### config.mk
export PLATFORM = asap7
export DESIGN_NAME = fetch_sequencer
export DESIGN_NICKNAME = d
export VERILOG_FILES = /design/src/rtl/fetch_sequencer.sv
export SDC_FILE = /design/constraint.sdc
export NUM_CORES = 1
export LEC_CHECK = 0
export BUFFER_PORTS_ARGS = -buffer_cell BUFx2_ASAP7_75t_R
export CAP_MARGIN = 20
export CELL_PAD_IN_SITES_DETAIL_PLACEMENT = 1
export CELL_PAD_IN_SITES_GLOBAL_PLACEMENT = 2
export CORE_UTILIZATION = 33
export CORNER = TC
export CTS_BUF_LIST = BUFx8_ASAP7_75t_R
export DETAILED_ROUTE_END_ITERATION = 16
export HOLD_SLACK_MARGIN = 10.0
export PLACE_DENSITY = 0.95
export RECOVER_POWER = 100
export SYNTH_ARGS = -nofsm -noshare
export SYNTH_HDL_FRONTEND = slang
export SYNTH_SLANG_ARGS = --single-unit
export TNS_END_PERCENT = 100
### constraint.sdc
# times in ps, capacitances in fF
create_clock -name clk -period 560 [get_ports clk]
set_input_delay 140 -clock clk [delete_from_list [all_inputs] [get_ports clk]]
set_output_delay 140 -clock clk [all_outputs]
set_load 1 [all_outputs]
### src/rtl/fetch_sequencer.sv
// fetch_sequencer: owns the program counter, issues one ROM read at a time,
// captures the registered ROM word and hands it to decode over valid/ready.
// Jumps and halts from decode are taken only in HALT or at a HOLD handshake.
module fetch_sequencer #(
  parameter int s_addr = 6,
  parameter int s_word = 16
) (
  input  logic              clk,
  input  logic              rst,
  input  logic              run,
  input  logic              halt_req,
  input  logic              jump_valid,
  input  logic [s_addr-1:0] jump_addr,
  output logic [s_addr-1:0] mem_address,
  output logic              mem_enable,
  input  logic [s_word-1:0] mem_data,
  output logic [s_word-1:0] instr,
  output logic [s_addr-1:0] instr_pc,
  output logic              instr_valid,
  input  logic              instr_ready,
  output logic [s_addr-1:0] pc,
  output logic              halted
);

  typedef enum logic [1:0] {
    ST_HALT    = 2'd0,
    ST_ISSUE   = 2'd1,
    ST_CAPTURE = 2'd2,
    ST_HOLD    = 2'd3
  } state_t;

  state_t            r_state;
  state_t            w_next;
  logic              w_handshake;
  logic              w_mem_enable;
  logic [s_addr-1:0] r_pc;
  logic [s_word-1:0] r_instr;
  logic [s_addr-1:0] r_instr_pc;
  logic              r_instr_valid;
  logic              r_halted;

  assign w_handshake = (r_state == ST_HOLD) && instr_ready;

  // State register: reset always returns to HALT.
  always_ff @(posedge clk) begin
    if (rst) begin
      r_state <= ST_HALT;
    end else begin
      r_state <= w_next;
    end
  end

  // Next-state logic: run leaves HALT unless halt_req arrives with it;
  // ISSUE and CAPTURE advance unconditionally.
  always_comb begin
    w_next = r_state;
    case (r_state)
      ST_HALT:    if (run && !halt_req) w_next = ST_ISSUE;
      ST_ISSUE:   w_next = ST_CAPTURE;
      ST_CAPTURE: w_next = ST_HOLD;
      ST_HOLD:    if (instr_ready) w_next = halt_req ? ST_HALT : ST_ISSUE;
      default:    w_next = ST_HALT;
    endcase
  end

  // Output decode: the ROM is enabled only while a read is being issued.
  always_comb begin
    w_mem_enable = 1'b0;
    if (r_state == ST_ISSUE) w_mem_enable = 1'b1;
  end

  // Datapath: PC update, instruction capture and the registered status flags.
  // The PC is incremented at capture so a handshake jump simply overrides it.
  always_ff @(posedge clk) begin
    if (rst) begin
      r_pc          <= '0;
      r_instr       <= '0;
      r_instr_pc    <= '0;
      r_instr_valid <= 1'b0;
      r_halted      <= 1'b1;
    end else begin
      r_halted <= (w_next == ST_HALT);
      case (r_state)
        ST_HALT: begin
          if (jump_valid) r_pc <= jump_addr;
        end
        ST_CAPTURE: begin
          r_instr       <= mem_data;
          r_instr_pc    <= r_pc;
          r_instr_valid <= 1'b1;
          r_pc          <= r_pc + 1'b1;
        end
        ST_HOLD: begin
          if (w_handshake) begin
            r_instr_valid <= 1'b0;
            if (jump_valid) r_pc <= jump_addr;
          end
        end
        default: begin
        end
      endcase
    end
  end

  assign mem_address = r_pc;
  assign mem_enable  = w_mem_enable;
  assign pc          = r_pc;
  assign instr       = r_instr;
  assign instr_pc    = r_instr_pc;
  assign instr_valid = r_instr_valid;
  assign halted      = r_halted;

endmodule

==> results of run 1 <==
-- where the power goes --
part	internal (mW)	switching (mW)
combinational	0.0236	0.0210
sequential	0.0800	0.00606
clock	0.0429	0.0248
total	0.146	0.0519
-- kinds of logic (layout without fill, tap and decap cells) --
group / after synthesis / count (layout)
DFF: 32 / 32
AOI/OAI and AO/OA: 54 / 54
and+or+nand+nor: 38 / 38
buffers and inverters: 53 / 109
-- per-layer routing --
layer / global-route usage [%] / vias to the layer above
M3: 11.6 / 118
M4: 3.08 / 40
M2: 12.4 / 933
M5: 2.59 / 0
M6: 0 / 0
M7: 0 / -
M1: - / 713
-- path summary, 6_finish.rpt --
kind                         end  slack [ps]  depth (start not counted)
setup / recovery      mem_enable         180                          2
hold / removal       instr_pc[0]          59                          1
setup reg to reg  mem_address[0]         182                          4
hold reg to reg      instr_pc[0]          59                          1
-- cells in the final DEF, fill, tap and decap left out, drive strengths merged, types with 2 or more instances in the layout --
master | netlist | final
AND4 | 5 | 5
AO32 | 3 | 3
DFFHQN | 32 | 32
OA211 | 21 | 21
AOI21 | 4 | 4
OR3 | 18 | 18
AND3 | 4 | 4
OA21 | 11 | 11
AND2 | 2 | 2
NOR2 | 6 | 6
AO21 | 9 | 9
INV | 36 | 37
BUF | 17 | 72
-- flip-flops by register name, summed over array words and instances, names as in the netlist --
register,flops
instr,16
instr_valid,1
mem_address,6
halted,1
instr_pc,6
r_state,2
-- cell type report --
class / count / area, µm²
inverter: 36 / 1.57
timing repair buffer: 65 / 4.75
sequential: 32 / 9.33
clock buffer: 7 / 1.22
multi-input combinational: 92 / 9.70
tap: 60 / 1.75
fill: 456 / 37.6
clock inverter: 1 / 0.0729
-- stage by stage --
stage | instances | util (%)
floorplan | 177 | -
global placement | 285 | 41.2
detailed placement | 285 | 41.2
CTS | 293 | 43.2
global route | 293 | 43.0
finish | 293 | 43.0
==> results.json, run 1 <==
{
  "startpoint_type": "flip-flop",
  "cp_cell_sequence": "AND2x2 -> BUFx2",
  "reg2reg_from": "r_state[1]",
  "clkTransAtPathRegs_ps": 14,
  "synth_area_leaders": "DFFHQNx1 (42%), OA211x2 (11%), OR3x1 (7.1%)",
  "layout-drive-gt1-share_pct": 46.8,
  "grt_pass1_wl_um": 787,
  "period_needed_ps": 380,
  "netlist_instances": 177,
  "crit_family": "flip-flops",
  "pin_count": 65,
  "dpl-instance-area_um2": 27.2,
  "via_per_inst": 6.16,
  "cts_tree": "done",
  "post-cts-setup-buffers": 0,
  "remaining_drc_errors": 0,
  "hold_path.class": "flip-flop to flip-flop",
  "hold_violations": 0,
  "io_buffers": 64,
  "pre_cts_slack_ps": 209,
  "route.m3.wl_um": 224,
  "worstPathMaxFanout": 26,
  "slew_headroom_pct": 43.3,
  "diodes": 0,
  "power_density_nw_per_um2": 6980,
  "grt_max_degree": 28,
  "m4_length_um": 59,
  "status": "finished clean",
  "drt-total-wl_um": 506,
  "hold_ws_ps": 58.7,
  "fmax_mhz": 2630,
  "synthTopCellsByCount": "INVx1 (35), DFFHQNx1 (32), OA211x2 (21), OR3x1 (18), BUFx2 (13)",
  "fin_nets": 260,
  "drtIter0Drc": 43,
  "crit_slowest_cell": "DFFHQNx1",
  "cts.root.buffer_cell": "BUFx8",
  "ys_warn_count": 1,
  "ant_nets": 0,
  "yosysTopAreaCellShare_pct": 41.9,
  "syn_nets": 205,
  "fin_ws_ps": 180,
  "placeableCoreArea_um2": 66.0,
  "tns_ps": 0,
  "critPathCaptureType": "primary output",
  "highest_layer": "M5",
  "clock-sinks": 32,
  "path_buf_inv": 1,
  "numCtsBuffers": 5,
  "die_x_um": 10.2,
  "dieArea_um2": 104,
  "critPathMaxStageDelay_ps": 128,
  "clock_path_buffers": 2,
  "synth_simple_gate_area_share_pct": 15.9,
  "synth_area_per_cell_um2": 0.126,
  "synth_comb_area_leader": "compound AO/OA/AOI/OAI gates",
  "clock_latency_ps": 46,
  "dr.pass1.iters": 2,
  "synth_adder_area_share_pct": 0,
  "async_reset_ff_share_pct": 0,
  "total_leakage_power_nw": 25.1,
  "synthXorXnorAreaFrac_pct": 0,
  "yosysMostFrequentCell": "INVx1",
  "rows": 30,
  "start_util_pct": 33.8,
  "synth_area_leader_cell": "DFFHQNx1",
  "fin_skew_ps": 1.62,
  "power.total_uw": 198,
  "maxCapViolCount": 0,
  "period_share_pct": 67.8,
  "routedWlPerCell_um": 1.73,
  "cp-startpoint": "r_state[1]",
  "post_cts_resized": 0,
  "holdBufCountCts": 0,
  "synth_top_flop_cell": "DFFHQNx1",
  "gr-total-overflow": 0,
  "first_global_vias": 1832,
  "num_vias": 1804,
  "arrival_ps": 240,
  "m2_length_um": 192,
  "ir_drop_v": 0.00127,
  "area_delta_synth_final_pct": 27.4,
  "crit_required_ps": 420,
  "groute.usage.overall_pct": 6.06,
  "drv_slew": 0,
  "synth_compound_area_share_pct": 27.9,
  "tightest_slew_ps": 181,
  "crit_type": "flip-flop to primary output",
  "die_h_um": 10.2,
  "finalSetupViolCount": 0,
  "dp_hpwl_um": 366,
  "hold_path_startpoint": "instr_pc[0]",
  "grt_setup_unrepaired": "false",
  "seq_area_frac_synth_pct": 41.9,
  "h-tree-depth": 2,
  "synth_area_um2": 22.3,
  "globalplace.congestion": 0.483,
  "synthDistinctLibCells": 26,
  "ys_seq_elements": 32,
  "final_area_um2": 28.4
}
(Power assumes the default switching activity.)
==> run 2: changes to the inputs <==
- ABC_AREA: unset -> 1
- CORE_UTILIZATION: 33 -> 28
- PLACE_DENSITY: 0.95 -> 0.87
- clock period: 560 -> 320 ps (I/O delays scaled with it)
==> run 2 against run 1 <==
  * Synthesized cell count up 0.56%
  * Setup slack worse by 140 ps
  * Critical path type is now flip-flop to flip-flop
  * Sequential power up 62%
  * Via count shrank 11%
==> results.json, run 2 <==
{
  "netlist_instances": 178,
  "pin_count": 65,
  "period_share_pct": 88.1,
  "period_needed_ps": 282,
  "synth_simple_gate_area_share_pct": 10.9,
  "crit_type": "flip-flop to flip-flop",
  "nFillCells": 494,
  "post_cts_resized": 0,
  "p_sw_uw": 80.8,
  "syn_nets": 206,
  "hold_path.class": "flip-flop to flip-flop",
  "use_m3_pct": 9.86,
  "m2_length_um": 198,
  "cts.root.buffer_cell": "BUFx8",
  "drt-total-wl_um": 481,
  "grt_pass1_wl_um": 799,
  "ir_drop_v": 0.00220,
  "rows": 32,
  "synth_comb_area_leader": "compound AO/OA/AOI/OAI gates",
  "pwr-share-comb_pct": 22.4,
  "hold_ws_ps": 59.1,
  "grt_setup_unrepaired": "false",
  "async_reset_ff_share_pct": 0,
  "synthDistinctLibCells": 19,
  "clock-sinks": 32,
  "status": "finished clean",
  "ys_seq_elements": 32,
  "synth_area_leaders": "DFFHQNx1 (42%), OA21x2 (18%), INVx1 (6.9%)",
  "drtIter0Drc": 17,
  "h-tree-depth": 2,
  "groute.usage.overall_pct": 5.25,
  "total_leakage_power_nw": 25.1,
  "maxCapViolCount": 0,
  "ant_nets": 0,
  "tns_ps": 0,
  "tightest_slew_ps": 94.7,
  "clkTransAtPathRegs_ps": 14,
  "synth_compound_area_share_pct": 33.6,
  "synth_top_flop_cell": "DFFHQNx1",
  "die_x_um": 10.9,
  "gr-max-usage-layer": "M2",
  "post-cts-setup-buffers": 0,
  "crit_required_ps": 360,
  "synthXorXnorAreaFrac_pct": 0.725,
  "routedWlPerCell_um": 1.59,
  "grt.m2_usage_pct": 10.5,
  "diodes": 0,
  "holdBufCountCts": 0,
  "largest_reg_flops": 16,
  "first_global_vias": 1752,
  "arrival_ps": 322,
  "fin_skew_ps": 2.03,
  "synthTopCellsByCount": "OA21x2 (38), INVx1 (35), DFFHQNx1 (32), AOI21x1 (12), NOR2x1 (12)",
  "m4_length_um": 29,
  "fin_nets": 266,
  "yosysTopAreaCellShare_pct": 42.2,
  "synth_area_per_cell_um2": 0.124,
  "drv_slew": 0,
  "clock_latency_ps": 46,
  "remaining_drc_errors": 0,
  "globalplace.congestion": 0.503,
  "layout_common_cells": "BUFx2 (65), OA21x2 (38), INVx1 (36)",
  "layout-drive-gt1-share_pct": 50.8,
  "placeableCoreArea_um2": 76.5,
  "synth_area_leader_cell": "DFFHQNx1",
  "finalSetupViolCount": 0,
  "synth_adder_area_share_pct": 0,
  "synth_area_um2": 22.1,
  "route.m3.wl_um": 210,
  "via_per_inst": 5.31,
  "worstPathMaxFanout": 20,
  "dr.pass1.iters": 2,
  "dieArea_um2": 119,
  "layout_commonest_cell": "BUFx2",
  "startpoint_type": "flip-flop",
  "final-seq-area_um2": 9.33,
  "seq_area_frac_synth_pct": 42.2,
  "yosysMostFrequentCell": "OA21x2",
  "area_delta_synth_final_pct": 30.0,
  "cts_tree": "done",
  "p_int_uw": 222,
  "power_density_nw_per_um2": 10500,
  "m4_usage_pct": 2.27,
  "multi_input_area_um2": 10.0,
  "ys_warn_count": 1,
  "netSwitchingFraction_pct": 26.7,
  "critPathCaptureType": "flip-flop",
  "clock_path_buffers": 2,
  "io_buffers": 64,
  "start_util_pct": 28.9,
  "power_frac_seq_pct": 46.1,
  "num_vias": 1603,
  "dp_hpwl_um": 381,
  "die_h_um": 10.9,
  "hold_violations": 0,
  "grt_max_degree": 28,
  "slew_headroom_pct": 70.4,
  "clkPwrFrac_pct": 31.5,
  "fmax_mhz": 3550,
  "gr-total-overflow": 0,
  "numCtsBuffers": 5
}
[run 2: cell types whose count changed in the layout (fill, tap and decap cells not counted), sizes merged, moves of 6 or more]
cell,change
OA211,-20
NAND2,+7
OA21,+27
AOI21,+8
OAI21,+8
OR3,-18
NOR2,+6
[run 2: cell families (layout without fill, tap and decap cells)]
group           after synthesis  in the layout
compound gates               68             68
buf+inv                      51            111
flops                        32             32
simple gates                 26             26
xor+xnor                      1              1
[run 2: metrics by stage]
| step | setup WS, ps | instances | cell area, µm² | power (mW) | utilization [%] |
|---|---|---|---|---|---|
| after floorplan | 115 | 178 | 22.1 | 0.191 | - |
| after global placement | 52.0 | 295 | 27.9 | 0.212 | 36.4 |
| after detailed placement | 47.0 | 295 | 27.9 | 0.212 | 36.4 |
| after CTS | 50.2 | 302 | 28.8 | 0.306 | 37.7 |
| after global routing | 22.0 | 302 | 28.8 | 0.312 | 37.6 |
| final | 38.1 | 302 | 28.8 | 0.302 | 37.6 |
[run 2: worst max-delay path, cell delays in order, from the launching register on]
cell and delay, ps:
DFFHQNx1 66, INVx3 20, NAND2x2 31, BUFx2 65
OAI21x1 49, NAND2x1 28, AOI21x1 12
[run 2: power groups by stage]
stage | Combinational, mW | Clock [mW] | Sequential, mW
floorplan | 0.0491 | 0 | 0.142
global placement | 0.0687 | 0 | 0.143
detailed placement | 0.0692 | 0 | 0.143
CTS | 0.0696 | 0.0969 | 0.140
global route | 0.0720 | 0.101 | 0.140
finish | 0.0678 | 0.0953 | 0.139
[run 2: cell type report]
| class | count | area share, % |
|---|---|---|
| clock buffer | 5 | 3.04 |
| inverter | 37 | 5.83 |
| sequential | 32 | 32.4 |
| timing repair buffer | 67 | 17.1 |
| clock inverter | 2 | 0.355 |
| tap | 64 | 6.49 |
| multi-input combinational | 95 | 34.8 |
[run 2: path summary, 6_finish.rpt]
check                   start              to  slack, ps  cells after the start
hold reg to reg   instr_pc[4]     instr_pc[4]         59                      1
setup reg to reg   r_state[1]  mem_address[0]         38                      6
setup / recovery   r_state[1]  mem_address[0]         38                      6
hold / removal    instr_pc[4]     instr_pc[4]         59                      1
[run 2: metal layers]
| metal | part of all wire, % | vias up |
|---|---|---|
| M7 | 0 | - |
| M6 | 0 | 0 |
| M5 | 8.7 | 0 |
| M4 | 6.0 | 44 |
| M3 | 44 | 78 |
| M2 | 41 | 806 |
| M1 | - | 675 |
==> run 3: changes to the inputs <==
- RECOVER_POWER: 100 -> 50
==> run 3 against run 2 <==
  * Count of clock-buffer cells in the layout is the same
  * Register-to-register slack improved by 9.9 ps
  * Final area is 0.25% higher
  * Critical path depth did not move
  * Sequential share of layout area fell by 0.082 points
  * Core utilization up 0.095 points
  * Power grew 0.16%
  * Fmax increased by 3.6%
  * Combinational power rose by 0.6%
  * Critical endpoint is now mem_address[5]
  * Largest power group unchanged
  * Highest routed layer unchanged
==> results.json, run 3 (same netlist as run 2, synthesis figures left out) <==
{
  "status": "finished clean",
  "dr.pass1.iters": 2,
  "final_area_um2": 28.8,
  "remaining_drc_errors": 0,
  "hold_path_startpoint": "instr_pc[4]",
  "holdBufCountCts": 0,
  "clkTransAtPathRegs_ps": 14,
  "ant_nets": 0,
  "ir_drop_v": 0.00220,
  "routedWlPerCell_um": 1.59,
  "cp-startpoint": "r_state[1]",
  "pin_count": 65,
  "clock-sinks": 32,
  "final-seq-area_um2": 9.33,
  "hold_violations": 0,
  "h-tree-depth": 2,
  "startpoint_type": "flip-flop",
  "crit_type": "flip-flop to flip-flop",
  "power_density_nw_per_um2": 10500,
  "numCtsBuffers": 5,
  "num_vias": 1601,
  "slew_headroom_pct": 74.6,
  "dpl-instance-area_um2": 27.9,
  "die_x_um": 10.9,
  "layout-drive-gt1-share_pct": 50.8,
  "hold_ws_ps": 59.1,
  "drv_slew": 0,
  "post-route-util_pct": 37.7,
  "clock_path_buffers": 2,
  "total_leakage_power_nw": 25.4,
  "period_share_pct": 85.0,
  "start_util_pct": 28.9,
  "arrival_ps": 306,
  "first_global_vias": 1752,
  "drt-total-wl_um": 481,
  "grt_setup_unrepaired": "false",
  "fin_nets": 266,
  "cts.root.buffer_cell": "BUFx8",
  "dieArea_um2": 119,
  "hold_path.class": "flip-flop to flip-flop",
  "tns_ps": 0,
  "layout_common_cells": "BUFx2 (64), OA21x2 (38), INVx1 (36)",
  "cts_tree": "done",
  "tightest_slew_ps": 81.2,
  "via_per_inst": 5.30,
  "multi_input_area_um2": 10.0,
  "diodes": 0,
  "globalplace.congestion": 0.503,
  "reg2reg_from": "r_state[1]",
  "fmax_mhz": 3680,
  "rows": 32,
  "nFillCells": 492,
  "groute.usage.overall_pct": 5.25,
  "crit_required_ps": 354,
  "fin_skew_ps": 2.03,
  "die_h_um": 10.9,
  "grt_max_degree": 28,
  "maxCapViolCount": 0,
  "layout_commonest_cell": "BUFx2",
  "drtIter0Drc": 17,
  "area_delta_synth_final_pct": 30.3,
  "gr-total-overflow": 0,
  "critPathCaptureType": "flip-flop",
  "post-cts-setup-buffers": 0,
  "dp_hpwl_um": 381,
  "worstPathMaxFanout": 27,
  "finalSetupViolCount": 0,
  "clock_latency_ps": 46,
  "placeableCoreArea_um2": 76.5,
  "grt_pass1_wl_um": 799,
  "largest_reg_flops": 16,
  "io_buffers": 64,
  "post_cts_resized": 0,
  "period_needed_ps": 272
}
-- run 3: cell type report --
type | count | share of cell area (%)
flip-flops and latches | 32 | 32.4
multi-input cells | 95 | 34.7
well taps | 64 | 6.47
inverters | 37 | 5.81
clock buffers | 5 | 3.03
clock inverters | 2 | 0.354
repair buffers | 67 | 17.3
-- run 3: path summary, 6_finish.rpt --
kind / end / slack, ps / depth (start not counted)
setup / recovery: mem_address[5] / 48 / 6
hold / removal: instr_pc[4] / 59 / 1
setup reg to reg: mem_address[5] / 48 / 6
hold reg to reg: instr_pc[4] / 59 / 1
-- run 3: critical path, cell delays in order, from the launching register on --
cell	delay, ps
DFFHQNx1	66
INVx3	20
NAND2x2	33
INVx3	45
AOI21x1	52
AOI21x1	19
AOI21x1	14
-- run 3: routing by layer --
layer / track usage (%) / routed length, µm / part of all wire [%] / vias to the layer above
M2: 10.5 / 198 / 41 / 804
M6: 0 / 0 / 0 / 0
M5: 3.19 / 42 / 8.7 / 0
M4: 2.27 / 29 / 6.0 / 44
M1: - / - / - / 675
M3: 9.86 / 210 / 44 / 78
M7: 0 / 0 / 0 / -
-- run 3: report_power, final --
| part | total, mW | internal [mW] | switching, mW |
|---|---|---|---|
| sequential | 0.139 | 0.134 | 0.00513 |
| combinational | 0.0682 | 0.0333 | 0.0349 |
| clock | 0.0954 | 0.0544 | 0.0409 |
| total | 0.303 | 0.222 | 0.0809 |
-- run 3: stage by stage --
| stage | total power [mW] | setup slack (ps) | cells |
|---|---|---|---|
| 4_1_cts | 0.306 | 50.2 | 302 |
| 3_3_place_gp | 0.212 | 52.0 | 295 |
| 5_1_grt | 0.313 | 37.5 | 302 |
| 3_5_place_dp | 0.212 | 47.0 | 295 |
| 6_report | 0.303 | 48.0 | 302 |
| 2_1_floorplan | 0.191 | 115 | 178 |
